**src/rtl/herring_pkg.sv**
```systemverilog
// Shared definitions for the herring 65C02 clock sequencer and the address decoder.
// Holds the PHI2 state encoding, counter width and default slow-region bounds.
package herring_pkg;

  localparam int CNT_W = 8;

  localparam logic [5:0] SLOW_LO_DEFAULT = 6'h30;
  localparam logic [5:0] SLOW_HI_DEFAULT = 6'h33;

  typedef enum logic [1:0] {
    ST_LOW     = 2'd0,
    ST_HIGH    = 2'd1,
    ST_STRETCH = 2'd2,
    ST_HALTED  = 2'd3
  } phi2_state_t;

  // PHI2 level implied by a sequencer state.
  function automatic logic phi2_level(input phi2_state_t s);
    return (s == ST_HIGH) || (s == ST_STRETCH);
  endfunction

endpackage

```
**src/rtl/herring_region_match.sv**
```systemverilog
// Combinational inclusive range compare on CPU A[15:10].
// Shared between the PHI2 sequencer and the address decoder.
module herring_region_match
  import herring_pkg::*;
#(
  parameter logic [5:0] LO = SLOW_LO_DEFAULT,
  parameter logic [5:0] HI = SLOW_HI_DEFAULT
) (
  input  logic [5:0] address,
  output logic       match
);

  assign match = (address >= LO) && (address <= HI);

endmodule

```
**src/rtl/herring_phi2_ctrl.sv**
```systemverilog
// 65C02 PHI2 sequencer: divides clk_src, stretches slow-region cycles, halt and single-step.
// Slow-region stretching is built only when HERRING_CLK_STRETCH_EN is defined.
module herring_phi2_ctrl
  import herring_pkg::*;
#(
  parameter int         DIV_HALF  = 25,
  parameter int         SLOW_WAIT = 50,
  parameter logic [5:0] SLOW_LO   = SLOW_LO_DEFAULT,
  parameter logic [5:0] SLOW_HI   = SLOW_HI_DEFAULT
) (
  input  logic       clk_src,
  input  logic       rst,
  input  logic [5:0] address,
  input  logic       halt_req,
  input  logic       step,
  output logic       cpu_clk_in,
  output logic       halt_ack,
  output logic       cycle_start,
  output logic       stretched
);

  if (DIV_HALF < 1 || DIV_HALF > 255) begin : g_bad_div_half
    $error("herring_phi2_ctrl: DIV_HALF must be in 1..255");
  end
  if (SLOW_WAIT < 1 || SLOW_WAIT > 255) begin : g_bad_slow_wait
    $error("herring_phi2_ctrl: SLOW_WAIT must be in 1..255");
  end
  if (SLOW_LO > SLOW_HI) begin : g_bad_region
    $error("herring_phi2_ctrl: SLOW_LO must not exceed SLOW_HI");
  end

  localparam logic [CNT_W-1:0] DIV_RELOAD = CNT_W'(DIV_HALF - 1);

  phi2_state_t      state_reg, state_next;
  logic [CNT_W-1:0] cnt_reg, cnt_next;
  logic             start_next;
  logic             cpu_clk_reg, halt_ack_reg, cycle_start_reg;

`ifdef HERRING_CLK_STRETCH_EN
  localparam logic [CNT_W-1:0] WAIT_RELOAD = CNT_W'(SLOW_WAIT - 1);

  logic slow_match;
  logic stretched_reg, stretched_next;

  herring_region_match #(
    .LO(SLOW_LO),
    .HI(SLOW_HI)
  ) u_region (
    .address(address),
    .match  (slow_match)
  );
`else
  logic unused_address;
  assign unused_address = ^address;
`endif

  always_comb begin
    state_next = state_reg;
    cnt_next   = cnt_reg;
    start_next = 1'b0;
`ifdef HERRING_CLK_STRETCH_EN
    stretched_next = stretched_reg;
`endif
    case (state_reg)
      ST_LOW: begin
        if (cnt_reg == '0) begin
          if (halt_req) begin
            state_next = ST_HALTED;
          end else begin
            state_next = ST_HIGH;
            cnt_next   = DIV_RELOAD;
            start_next = 1'b1;
`ifdef HERRING_CLK_STRETCH_EN
            stretched_next = slow_match;
`endif
          end
        end else begin
          cnt_next = cnt_reg - 1'b1;
        end
      end
      ST_HIGH: begin
        if (cnt_reg == '0) begin
`ifdef HERRING_CLK_STRETCH_EN
          if (stretched_reg) begin
            state_next = ST_STRETCH;
            cnt_next   = WAIT_RELOAD;
          end else begin
            state_next = ST_LOW;
            cnt_next   = DIV_RELOAD;
          end
`else
          state_next = ST_LOW;
          cnt_next   = DIV_RELOAD;
`endif
        end else begin
          cnt_next = cnt_reg - 1'b1;
        end
      end
`ifdef HERRING_CLK_STRETCH_EN
      ST_STRETCH: begin
        if (cnt_reg == '0) begin
          state_next     = ST_LOW;
          cnt_next       = DIV_RELOAD;
          stretched_next = 1'b0;
        end else begin
          cnt_next = cnt_reg - 1'b1;
        end
      end
`endif
      ST_HALTED: begin
        // A step and a released halt both run one full cycle from PHI2 rise.
        if (step || !halt_req) begin
          state_next = ST_HIGH;
          cnt_next   = DIV_RELOAD;
          start_next = 1'b1;
`ifdef HERRING_CLK_STRETCH_EN
          stretched_next = slow_match;
`endif
        end
      end
      default: begin
        state_next = ST_LOW;
        cnt_next   = DIV_RELOAD;
      end
    endcase
  end

  // Outputs are registered from the next state so they line up with the state change.
  always_ff @(posedge clk_src) begin
    if (rst) begin
      state_reg       <= ST_LOW;
      cnt_reg         <= DIV_RELOAD;
      cpu_clk_reg     <= 1'b0;
      halt_ack_reg    <= 1'b0;
      cycle_start_reg <= 1'b0;
    end else begin
      state_reg       <= state_next;
      cnt_reg         <= cnt_next;
      cpu_clk_reg     <= phi2_level(state_next);
      halt_ack_reg    <= (state_next == ST_HALTED);
      cycle_start_reg <= start_next;
    end
  end

`ifdef HERRING_CLK_STRETCH_EN
  always_ff @(posedge clk_src) begin
    if (rst) begin
      stretched_reg <= 1'b0;
    end else begin
      stretched_reg <= stretched_next;
    end
  end

  assign stretched = stretched_reg;
`else
  assign stretched = 1'b0;
`endif

  assign cpu_clk_in  = cpu_clk_reg;
  assign halt_ack    = halt_ack_reg;
  assign cycle_start = cycle_start_reg;

endmodule
```
**config.mk**
```make
export PLATFORM = asap7
export DESIGN_NAME = herring_phi2_ctrl
export DESIGN_NICKNAME = d
export VERILOG_FILES = /design/src/rtl/herring_pkg.sv /design/src/rtl/herring_region_match.sv /design/src/rtl/herring_phi2_ctrl.sv
export SDC_FILE = /design/constraint.sdc
export NUM_CORES = 1
export LEC_CHECK = 0
export BUFFER_PORTS_ARGS = -buffer_cell BUFx2_ASAP7_75t_R
export CAP_MARGIN = 20
export CELL_PAD_IN_SITES_DETAIL_PLACEMENT = 1
export CELL_PAD_IN_SITES_GLOBAL_PLACEMENT = 1
export CORE_ASPECT_RATIO = 0.8
export CORE_UTILIZATION = 38
export CORNER = BC
export DETAILED_ROUTE_END_ITERATION = 10
export HOLD_SLACK_MARGIN = 15.0
export PLACE_DENSITY_LB_ADDON = 0.1
export SYNTH_ARGS = -nofsm -noshare
export SYNTH_HDL_FRONTEND = slang
export SYNTH_HIERARCHICAL = 1
export SYNTH_MINIMUM_KEEP_SIZE = 0
export SYNTH_SLANG_ARGS = --single-unit
```
**constraint.sdc**
```tcl
# times in ps, capacitances in fF
create_clock -name clk_src -period 190 [get_ports clk_src]
set_clock_uncertainty 15 [all_clocks]
set_input_delay 9.5 -clock clk_src [delete_from_list [all_inputs] [get_ports clk_src]]
set_output_delay 9.5 -clock clk_src [all_outputs]
set_load 2 [all_outputs]
```
## Word-level counts from Yosys, hierarchy flattened

Index checks and enable logic that the tools add are counted.

| operators by class | value |
|---|---|
| add/subtract/negate cells | 1 |
| eq/ne operators | 7 |
| multiplexer cells | 14 |
| reduce and logical (&&, ||, !) cells | 6 |

Operator list:

| operator | number |
|---|---|
| $mux 8 | 4 |
| $pmux 8 s3 | 1 |
| $logic_not 8->1 | 1 |
| $mux 2 | 4 |
| $sub 8x1->8 const B | 1 |
| $eq 2x2->1 const B | 3 |
| $pmux 2 s3 | 1 |
| $eq 2x1->1 const B | 2 |
| $mux 1 | 3 |
| $ne 3x3->1 const B | 1 |
| $logic_not 2->1 | 1 |
| $logic_or 1x1->1 | 2 |
| $ne 2x2->1 const B | 1 |
| $pmux 1 s2 | 1 |
| $reduce_and 2->1 | 1 |
| $logic_not 1->1 | 1 |

| word-level totals | value |
|---|---|
| register bits | 13 |
| input bits | 10 |
| output and inout bits | 4 |
| logic and storage cells | 33 |

## Depth between registers and ports, before layout

Gate-level depths: netlist of the first run.

| depth | value |
|---|---|
| word-level depth | 6 |
| mapped depth | 5 |

## Worst setup path after synthesis of the first run

No wires, ideal clock.

| path | value |
|---|---|
| path type | register to register |
| start point | register cnt_reg[2] |
| end point | register cnt_reg[0] |
| data arrival time | 159.0 ps |
| data required time | 159.7 ps |
| path slack | 0.7 ps |
| stages on the path, launching flop included | 5 |
| path buffers | 0 |
| cell sequence | DFFHQNx1 > AND5x2 > AND4x2 > OR2x6 > AO32x2 |

| on the way | value |
|---|---|
| cells in the longest elaborated chain, start to end | 3 |
| elaborated cells between the ends (all ways) | 6 |
| classes of those cells | eq/ne: 1; mux: 3; reduce/logical: 2 |

RTL lines:

| what | line | text |
|---|---|---|
| start: declaration | herring_phi2_ctrl.sv:35 | `logic [CNT_W-1:0] cnt_reg, cnt_next;` |
| start signal: assignment | herring_phi2_ctrl.sv:138 | `cnt_reg <= cnt_next;` |
| $logic_not 8->1 (*) | herring_phi2_ctrl.sv:66, herring_phi2_ctrl.sv:82 |  |
| $mux 8 (tied with other cells) | herring_phi2_ctrl.sv:82 | `if (cnt_reg == '0) begin` |
| $pmux 8 s3 / $reduce_and 2->1 (equally long branches) | - |  |

Mark *: on every way between the ends. The rest lies on a longest branch, timed or not.
A chain may end at the register's enable or synchronous reset.

## Worst setup path after layout of the first run

| path | value |
|---|---|
| start point | register cnt_reg[1] |
| end point | register cpu_clk_reg, in the netlist cpu_clk_in |

| on the way | value |
|---|---|
| cells in the longest elaborated chain, start to end | 5 |
| elaborated cells between the ends (all ways) | 7 |
| classes of those cells | eq/ne: 2; mux: 3; reduce/logical: 2 |

RTL lines:

| what | line | text |
|---|---|---|
| $logic_not 8->1 (*) | herring_phi2_ctrl.sv:66, herring_phi2_ctrl.sv:82 |  |
| $mux 2 (on tied branches) | herring_phi2_ctrl.sv:82, herring_phi2_ctrl.sv:66 |  |
| $pmux 2 s3 (*) | herring_phi2_ctrl.sv:64 | `case (state_reg)` |
| $eq 2x1->1 / $eq 2x2->1 (equally long branches) | herring_pkg.sv:19 | `return (s == ST_HIGH) \|\| (s == ST_STRETCH);` |
| $logic_or 1x1->1 (*) | herring_pkg.sv:19 |  |
| end signal: assignment | herring_phi2_ctrl.sv:139 | `cpu_clk_reg <= phi2_level(state_next);` |
| end: declaration | herring_phi2_ctrl.sv:37 | `logic cpu_clk_reg, halt_ack_reg, cycle_start_reg;` |

Marks and branches as above.

==> metrics.cfg, run 1 <==
[run_status]
outcome = completed

[floorplanning]
start_util = 0.4133
die_x_um = 7.798
dieArea_um2 = 51.76
die-height_um = 6.638
core_um2 = 24.73
ioPinCount = 14
rows = 16

[pwr]
comb_power_share = 0.230
p_total_uw = 234.9
p_int_uw = 167.7
p_seq_frac = 0.485
switching_power_uw = 67.17
peakVddDrop_mv = 6.369
p_leak_nw = 8.362
netSwitchingFraction = 0.2860
pwr-share-clk = 0.286
p_per_area_nw_per_um2 = 18250

[worst_hold_path]
hp-class = in -> reg
hold_path.startpoint = step

[clock_tree]
htreeDepth = 1
clkSlewWorstSetupHoldPaths_ps = 17
clockBufferDepth = 2
cts_tree = done
root_buffer = BUFx2
cts_setup_buffers = 0
clock_sinks = 12
cts_made_buffers = 3
clk_latency_ps = 31

[grt]
grt_pass1_wl_um = 324
grt_usage = 0.05084
grt_overflow_total = 0
grt_pass1_vias = 752
grt_max_degree = 11

[detailed_routing]
wire_per_inst_um = 1.403
vias = 745
first_iter_violations = 12
drc = 0
dr.pass1.iters = 2
viasPerCell = 5.560
final_antenna_net_count = 0
finalWirelength_um = 188
m3_length_um = 85
routed-wl-m4_um = 10
drt-m2-wl_um = 89

[synthesis]
syn_nets = 90
yosysWarnings = 32
synth-seq-cells = 12
ys_types = 29
synth_area_leaders = DFFHQNx1 (34%), OA21x2 (7.0%), INVx1 (5.1%)
synth_largest_area_cell = DFFHQNx1
synth_area_um2 = 10.22
async_reset_ff_frac = 0
ys.flop_type = DFFHQNx1
synthCells = 80
yosysSeqAreaShare = 0.3424
synth_top_area_share = 0.3424
yosys-top-cells-count = DFFHQNx1 (12), INVx1 (12), OA21x2 (7)
avgSynthCellArea_um2 = 0.1278

[sta]
rsz0062_at_grt = false
finalHoldViolations = 0
tns_ps = 0
relSlewSlack = 0.8230
finalCritPeriodShare = 0.9618
finalSetupViolations = 0
max_freq_mhz = 5472
slew_viol_final = 0
hold-worst-slack_ps = 18.96
worst_pin_slew_ps = 56.64
period_minus_slack_ps = 182.7

[layout]
fillCellCount = 191
drive_above_1_share = 0.4706
nets = 113
syn2layout_area_growth_pct = 25.96
largest_reg_flops = 8
insertedDiodeCount = 0

[critical_path]
required_ps = 205
cp-startpoint = cnt_reg[1]
rrSetupSlack_ps = 7
crit_fanout = 6
path_class = reg -> reg
regToRegStartpoint = cnt_reg[1]
worstPathArrival_ps = 198
end_kind = flip-flop
critPathLaunchType = flip-flop

[run]
max_cap_violations = 0

[placed_design]
hpwlAfterDp_um = 145.1
gp_congestion = 0.4595
port_buffers = 6

path summary, 6_finish.rpt:
path / end / cells after the start
max: cpu_clk_in / 5
min: cycle_start / 5
max reg2reg: cpu_clk_in / 5
min reg2reg: cnt_reg[3] / 1
power groups by stage:
| stage | Sequential (mW) | Clock, mW | Combinational (mW) |
|---|---|---|---|
| floorplan | 0.118 | 0 | 0.0396 |
| global placement | 0.117 | 0 | 0.0496 |
| detailed placement | 0.117 | 0 | 0.0503 |
| CTS | 0.114 | 0.0686 | 0.0542 |
| global route | 0.114 | 0.0701 | 0.0566 |
| finish | 0.114 | 0.0672 | 0.0539 |
layout make-up:
| cell class | count | area (µm²) | share of cell area |
|---|---|---|---|
| tie | 1 | 0.04374 | 0.003398 |
| clock buffer | 4 | 0.3353 | 0.02605 |
| timing repair buffer | 22 | 1.691 | 0.1314 |
| tap | 32 | 0.9331 | 0.07248 |
| multi-input combinational | 51 | 5.847 | 0.4541 |
| sequential | 12 | 3.499 | 0.2718 |
| inverter | 12 | 0.5249 | 0.04077 |
placed cells by master, fill, tap and decap left out, types with 3 or more instances in the layout:
cell type / netlist / routed
AND2x2: 3 / 3
AND3x1: 5 / 5
AOI21x1: 3 / 3
BUFx2: 3 / 19
BUFx3: 1 / 6
DFFHQNx1: 12 / 12
INVx1: 12 / 12
NAND2x1: 4 / 4
NOR2x1: 5 / 5
OA21x2: 7 / 7
per-layer routing:
| layer | up-vias | global-route usage | share of wire |
|---|---|---|---|
| M1 | 317 | - | - |
| M2 | 402 | 0.1191 | 0.47 |
| M3 | 17 | 0.09365 | 0.45 |
| M4 | 9 | 0.02465 | 0.053 |
| M5 | 0 | 0.01131 | 0.016 |
| M6 | 0 | 0 | 0 |
| M7 | - | 0 | 0 |
worst max-delay path: stages (launching register included):
cell and delay, ps:
DFFHQNx1 50, AND4x2 39, AND3x1 22, XOR2x2 28
NOR3x1 12, BUFx2 15
cell families (layout without fill, tap and decap cells):
group,count (synthesis),count (layout),share of synthesized area
buffers and inverters,16,38,0.08131
and+or+nand+nor,29,29,0.3067
other,1,1,0.004280
xor gates and xnor gates,1,1,0.01569
DFF,12,12,0.3424
AOI/OAI and AO/OA,21,21,0.2496
through the flow:
step           instance area [µm²]  instances    util  worst slack (ps)
4_1_cts                      12.87        134  0.5206             7.975
3_5_place_dp                 11.81        120  0.4776             9.242
5_1_grt                      12.87        134  0.5206             3.021
6_report                     12.87        134  0.5206             7.251
2_1_floorplan                10.22         80       -            0.6708
3_3_place_gp                 11.81        120  0.4776             9.627
repair_timing:
action / 4_1_cts / 5_1_grt
resized for setup: 0 / 0
hold endpoints to repair: 9 / 0
hold buffers: 10 / 0
(Power assumes the default switching activity.)
==> run 2, diff against run 1 <==
Settings changed: CORE_UTILIZATION 38 to 45, SKIP_LAST_GASP set to 1.
Clock period 190 ps to 230 ps, I/O delays scaled along.
==> run 2 against run 1 <==
  * Cell area decreased by 5.3%
  * Total power decreased by 24%
  * Cell count shrank 6.7%
  * Critical endpoint is now cnt_reg[0]
==> metrics.cfg, run 2 (synthesis results as in run 1) <==
[layout]
nets = 107  ; was 113
largest_reg_flops = 8  ; unchanged
finalNonFillerCells = 125  ; was 134
syn2layout_area_growth_pct = 19.25  ; was 25.96%
fillCellCount = 165  ; was 191
final_area_um2 = 12.19  ; was 12.87 µm²
insertedDiodeCount = 0  ; unchanged
multi_input_area_um2 = 5.847  ; unchanged
layout_common_cells = BUFx2 (18), INVx1 (12), DFFHQNx1 (12)  ; was BUFx2 (19), INVx1 (12), DFFHQNx1 (12)
ff_latch_area_um2 = 3.499  ; unchanged
layout_commonest_cell = BUFx2  ; unchanged
drive_above_1_share = 0.4316  ; was 0.4706

[placed_design]
port_buffers = 6  ; unchanged
gp_congestion = 0.4598  ; was 0.4595
pre_cts_ws_ps = 33.11  ; was 9.242 ps
dpl.cell_count = 113  ; was 120
placed_area_um2 = 11.31  ; was 11.81 µm²
hpwlAfterDp_um = 138.2  ; was 145.1 µm

[critical_path]
worst-r2r-cell-count = 4  ; was 5
worstPathArrival_ps = 202  ; was 198 ps
path_class = reg -> reg  ; unchanged
end_kind = flip-flop  ; unchanged
crit_slowest_cell = DFFHQNx1  ; unchanged
worstPathCellList = AND5x2 -> AND4x2 -> OR2x6 -> AO32x2  ; was AND4x2 -> AND3x1 -> XOR2x2 -> NOR3x1 -> BUFx2
required_ps = 239  ; was 205 ps
crit_fanout = 5  ; was 6
critPathMaxStageDelay_ps = 53  ; was 50 ps
critPathLaunchType = flip-flop  ; unchanged

[clock_tree]
clockBufferDepth = 2  ; unchanged
clock_sinks = 12  ; unchanged
cts_made_buffers = 3  ; unchanged
htreeDepth = 1  ; unchanged
cts_tree = done  ; unchanged
root_buffer = BUFx2  ; unchanged
clk_latency_ps = 30  ; was 31 ps
clkSlewWorstSetupHoldPaths_ps = 16  ; was 17 ps

[run_status]
outcome = completed  ; unchanged

[sta]
finalCritPeriodShare = 0.8409  ; was 0.9618
finalWorstSetupSlack_ps = 36.58  ; was 7.251 ps
slew_viol_final = 0  ; unchanged
finalHoldViolations = 0  ; unchanged
tns_ps = 0  ; unchanged
period_minus_slack_ps = 193.4  ; was 182.7 ps
rsz0062_at_grt = false  ; unchanged
relSlewSlack = 0.8201  ; was 0.8230
max_freq_mhz = 5170  ; was 5472 MHz
worst_pin_slew_ps = 57.58  ; was 56.64 ps
finalSetupViolations = 0  ; unchanged

[detailed_routing]
dr.pass1.iters = 2  ; unchanged
vias = 749  ; was 745
finalWirelength_um = 191  ; was 188 µm
wire_per_inst_um = 1.528  ; was 1.403 µm
final_antenna_net_count = 0  ; unchanged
drc = 0  ; unchanged
viasPerCell = 5.992  ; was 5.560
first_iter_violations = 10  ; was 12

[worst_hold_path]
hp-class = in -> reg  ; unchanged
min_path_cells = 5  ; unchanged

[floorplanning]
ioPinCount = 14  ; unchanged
start_util = 0.4769  ; was 0.4133
die-height_um = 6.262  ; was 6.638 µm
dieArea_um2 = 45.89  ; was 51.76 µm²
rows = 15  ; was 16
core_um2 = 21.43  ; was 24.73 µm²
die_x_um = 7.328  ; was 7.798 µm

[pwr]
p_leak_nw = 7.694  ; was 8.362 nW
p_total_uw = 178.7  ; was 234.9 µW
peakVddDrop_mv = 5.074  ; was 6.369 mV
p_per_area_nw_per_um2 = 14660  ; was 18,250 nW/µm²

[grt]
grt_pass1_vias = 694  ; was 752
grt_max_degree = 11  ; unchanged
grt_usage = 0.05841  ; was 0.05084
grt_overflow_total = 0  ; unchanged
grt_pass1_wl_um = 315  ; was 324 µm

[run]
max_cap_violations = 0  ; unchanged

==> run 2: critical path: cells and delay by family (launching register included) <==
| kind | cells | cell delay (ps) |
|---|---|---|
| AO/OA/AOI/OAI | 1 | 20 |
| flip-flops | 1 | 53 |
| AND/OR/NAND/NOR | 3 | 98 |
==> run 2: per-layer routing <==
metal / global-route usage / routed length [µm] / part of all wire
M2: 0.1313 / 83 / 0.43
M3: 0.1077 / 88 / 0.46
M4: 0.02271 / 14 / 0.073
M5: 0.02513 / 4 / 0.021
M6: 0 / 0 / 0
M7: 0 / 0 / 0
==> run 2: layout make-up <==
type / count / area share
multi-input combinational: 51 / 0.4797
sequential: 12 / 0.2871
timing repair buffer: 16 / 0.09689
tap: 30 / 0.07177
inverter: 12 / 0.04306
clock buffer: 3 / 0.01794
tie: 1 / 0.003589
==> run 2: final timing paths <==
path	end	slack, ps	start
setup / recovery	cnt_reg[0]	37	cnt_reg[2]
hold / removal	state_reg[0]	18	rst
setup reg to reg	cnt_reg[0]	37	cnt_reg[2]
hold reg to reg	cnt_reg[3]	25	cnt_reg[3]
==> run 2: report_power, final <==
group / leakage [nW] / total (mW) / switching [mW] / internal (mW)
registers: 1.90 / 0.0964 / 0.00880 / 0.0876
logic: 5.67 / 0.0386 / 0.0189 / 0.0197
clock network: 0.130 / 0.0438 / 0.0261 / 0.0177
==> run 2: repair_timing <==
action / 4_1_cts / 5_1_grt
hold endpoints to repair: 9 / 0
gates resized for setup: 0 / 0
setup buffers: 0 / 0
setup endpoints to repair: 0 / 0
hold buffers: 9 / 0
==> run 2: metrics by stage <==
stage	utilization	hold slack (ps)
after detailed placement	0.5279	15.28
after CTS	0.5687	17.01
after global routing	0.5687	17.79
after global placement	0.5279	14.30
after floorplan	-	12.73
final	0.5687	17.57
==> run 3, diff against run 2 <==
Settings changed: ABC_AREA set to 1, CORE_UTILIZATION 45 to 42.
Clock period 230 ps to 190 ps, I/O delays scaled along.
==> run 3 against run 2 <==
  * Register-to-register slack got worse by 27 ps
  * Sequential power up 13%
  * Combinational power grew 56%
  * Sequential cell count did not move
  * Largest cell class unchanged
  * Cell area increased by 12%
  * Cell count rose by 19%
  * Critical endpoint is now cnt_reg[4]
  * Critical path type unchanged
  * Via count up 2.5%
  * Clock power up 21%
==> metrics.cfg, run 3 <==
[run_status]
outcome = completed  ; unchanged

[placed_design]
dpl.cell_count = 137  ; was 113
hpwlAfterDp_um = 146  ; was 138.2 µm
port_buffers = 6  ; unchanged
placed_area_um2 = 12.74  ; was 11.31 µm²
gp_congestion = 0.4644  ; was 0.4598

[synthesis]
synth-seq-cells = 12  ; unchanged
yosysSeqAreaShare = 0.3235  ; was 0.3424
ys_types = 19  ; was 29
yosysWarnings = 32  ; unchanged
async_reset_ff_frac = 0  ; unchanged
synthCells = 93  ; was 80
synth_top_area_share = 0.3235  ; was 0.3424
synth_largest_area_cell = DFFHQNx1  ; unchanged
avgSynthCellArea_um2 = 0.1163  ; was 0.1278 µm²
syn_nets = 103  ; was 90
ys.flop_type = DFFHQNx1  ; unchanged
yosys-top-cells-count = INVx1 (18), NAND2x1 (17), DFFHQNx1 (12)  ; was DFFHQNx1 (12), INVx1 (12), OA21x2 (7)
synth_most_common_cell = INVx1
synth_area_leaders = DFFHQNx1 (32%), NAND2x1 (14%), AOI21x1 (12%)  ; was DFFHQNx1 (34%), OA21x2 (7.0%), INVx1 (5.1%)
synth_area_um2 = 10.82  ; was 10.22 µm²

[layout]
layout_common_cells = INVx1 (18), BUFx2 (18), NAND2x1 (17)  ; was BUFx2 (18), INVx1 (12), DFFHQNx1 (12)
syn2layout_area_growth_pct = 25.88  ; was 19.25%
insertedDiodeCount = 0  ; unchanged
nets = 129  ; was 107
finalNonFillerCells = 149  ; was 125
largest_reg_flops = 8  ; unchanged
final_area_um2 = 13.62  ; was 12.19 µm²
fillCellCount = 197  ; was 165
drive_above_1_share = 0.3333  ; was 0.4316

[worst_hold_path]
hp-class = in -> reg  ; unchanged
hold_path.startpoint = rst  ; unchanged
min_to = state_reg[1]  ; was state_reg[0]
min_path_cells = 6  ; was 5

[clock_tree]
root_buffer = BUFx2  ; unchanged
clock_sinks = 12  ; unchanged
clk_latency_ps = 30  ; about the same
cts_made_buffers = 3  ; unchanged
cts_tree = done  ; unchanged
cts_setup_buffers = 0  ; unchanged
htreeDepth = 1  ; unchanged
clockBufferDepth = 2  ; unchanged
clkSlewWorstSetupHoldPaths_ps = 16  ; about the same

[grt]
grt_pass1_wl_um = 347  ; was 315 µm
grt_overflow_total = 0  ; unchanged
grt_usage = 0.05589  ; was 0.05841
grt_max_degree = 9  ; was 11
grt_pass1_vias = 806  ; was 694

[critical_path]
worst-r2r-cell-count = 6  ; was 4
end_kind = flip-flop  ; unchanged
path_class = reg -> reg  ; unchanged
crit_fanout = 8  ; was 5
regToRegStartpoint = cnt_reg[5]  ; was cnt_reg[2]
rrSetupSlack_ps = 10  ; was 37 ps
cp-startpoint = cnt_reg[5]  ; was cnt_reg[2]
required_ps = 197  ; was 239 ps
worstPathArrival_ps = 187  ; was 202 ps
critPathLaunchType = flip-flop  ; unchanged
reg2reg_to = cnt_reg[4]  ; was cnt_reg[0]

[sta]
finalHoldViolations = 0  ; unchanged
worst_pin_slew_ps = 74.43  ; was 57.58 ps
finalCritPeriodShare = 0.9495  ; was 0.8409
period_minus_slack_ps = 180.4  ; was 193.4 ps
slew_viol_final = 0  ; unchanged
tns_ps = 0  ; unchanged
finalSetupViolations = 0  ; unchanged
max_freq_mhz = 5543  ; was 5170 MHz
hold-worst-slack_ps = 16.94  ; was 17.57 ps
relSlewSlack = 0.7674  ; was 0.8201
rsz0062_at_grt = false  ; unchanged

[detailed_routing]
routed.top_layer = M5  ; unchanged
m3_length_um = 97  ; was 88 µm
vias = 768  ; was 749
finalWirelength_um = 193  ; was 191 µm
drt-m2-wl_um = 82  ; was 83 µm
drc = 0  ; unchanged
first_iter_violations = 11  ; was 10
routed-wl-m4_um = 9  ; was 14 µm
final_antenna_net_count = 0  ; unchanged
dr.pass1.iters = 2  ; unchanged
wire_per_inst_um = 1.295  ; was 1.528 µm
viasPerCell = 5.154  ; was 5.992

[pwr]
peakVddDrop_mv = 5.442  ; was 5.074 mV
switching_power_uw = 71.51  ; was 53.77 µW
comb_power_share = 0.271  ; was 0.216
p_int_uw = 150.7  ; was 125.0 µW
p_total_uw = 222.2  ; was 178.7 µW
pwr-share-clk = 0.238  ; was 0.245
p_per_area_nw_per_um2 = 16320  ; was 14,660 nW/µm²
p_seq_frac = 0.491  ; was 0.539
netSwitchingFraction = 0.3218  ; was 0.3008
p_leak_nw = 8.532  ; was 7.694 nW

[floorplanning]
rows = 16  ; was 15
dieArea_um2 = 50.18  ; was 45.89 µm²
die-height_um = 6.539  ; was 6.262 µm
start_util = 0.4459  ; was 0.4769
ioPinCount = 14  ; unchanged
core_um2 = 24.26  ; was 21.43 µm²
die_x_um = 7.674  ; was 7.328 µm

[run]
max_cap_violations = 0  ; unchanged

[run 3: cell families (layout without fill, tap and decap cells)]
group / after synthesis / after routing / share of synthesized area
buffers and inverters: 21 / 45 / 0.09164
flip-flops: 12 / 12 / 0.3235
AO/OA/AOI/OAI: 21 / 21 / 0.2251
other: 1 / 1 / 0.004043
XOR/XNOR: 1 / 1 / 0.01482
AND/OR/NAND/NOR: 37 / 37 / 0.3410
[run 3: final cells by class]
| class | instances | area, µm² | share of cell area |
|---|---|---|---|
| clock buffers | 3 | 0.2187 | 0.01606 |
| multi-input cells | 59 | 6.284 | 0.4615 |
| flip-flops and latches | 12 | 3.499 | 0.2570 |
| tie cells | 1 | 0.04374 | 0.003212 |
| well taps | 32 | 0.9331 | 0.06852 |
| inverters | 19 | 0.8456 | 0.06210 |
| repair buffers | 23 | 1.793 | 0.1317 |
[run 3: how the worst max path moves through the flow]
stage	to	depth (start not counted)
finish	cnt_reg[4]	6
global route	cnt_reg[1]	6
CTS	cnt_reg[4]	6
detailed placement	cnt_reg[4]	6
global placement	cnt_reg[4]	6
floorplan	cnt_reg[7]	6
[run 3: metal layers]
layer / GRT usage / up-vias
M7: 0 / -
M6: 0 / 0
M5: 0.01298 / 0
M4: 0.02496 / 9
M3: 0.1125 / 19
M2: 0.1206 / 410
M1: - / 330
[run 3: per-stage QoR]
step,utilization,setup slack (ps)
floorplan,-,7.792
CTS,0.5613,8.071
global placement,0.5252,11.01
finish,0.5613,9.600
detailed placement,0.5252,6.918
global route,0.5613,1.092
[run 3: critical path: stages (launching register included)]
cell and delay (ps):
DFFHQNx1 42, NAND2x1 15, NOR2x1 20, NAND2x2 13, OAI21x1 38, OAI21x1 14, NAND2x1 13
[run 3: power by group through the flow]
stage               clock network [mW]  registers [mW]  logic (mW)
floorplan                            0           0.114      0.0441
global placement                     0           0.112      0.0562
detailed placement                   0           0.112      0.0569
CTS                             0.0539           0.109      0.0604
global route                    0.0570           0.109      0.0636
finish                          0.0530           0.109      0.0602
[run 3: what timing repair did]
item	in CTS	in global routing
setup endpoints to repair	0	0
gates resized for setup	0	0
endpoints found under the hold margin	12	0
hold buffers	9	0
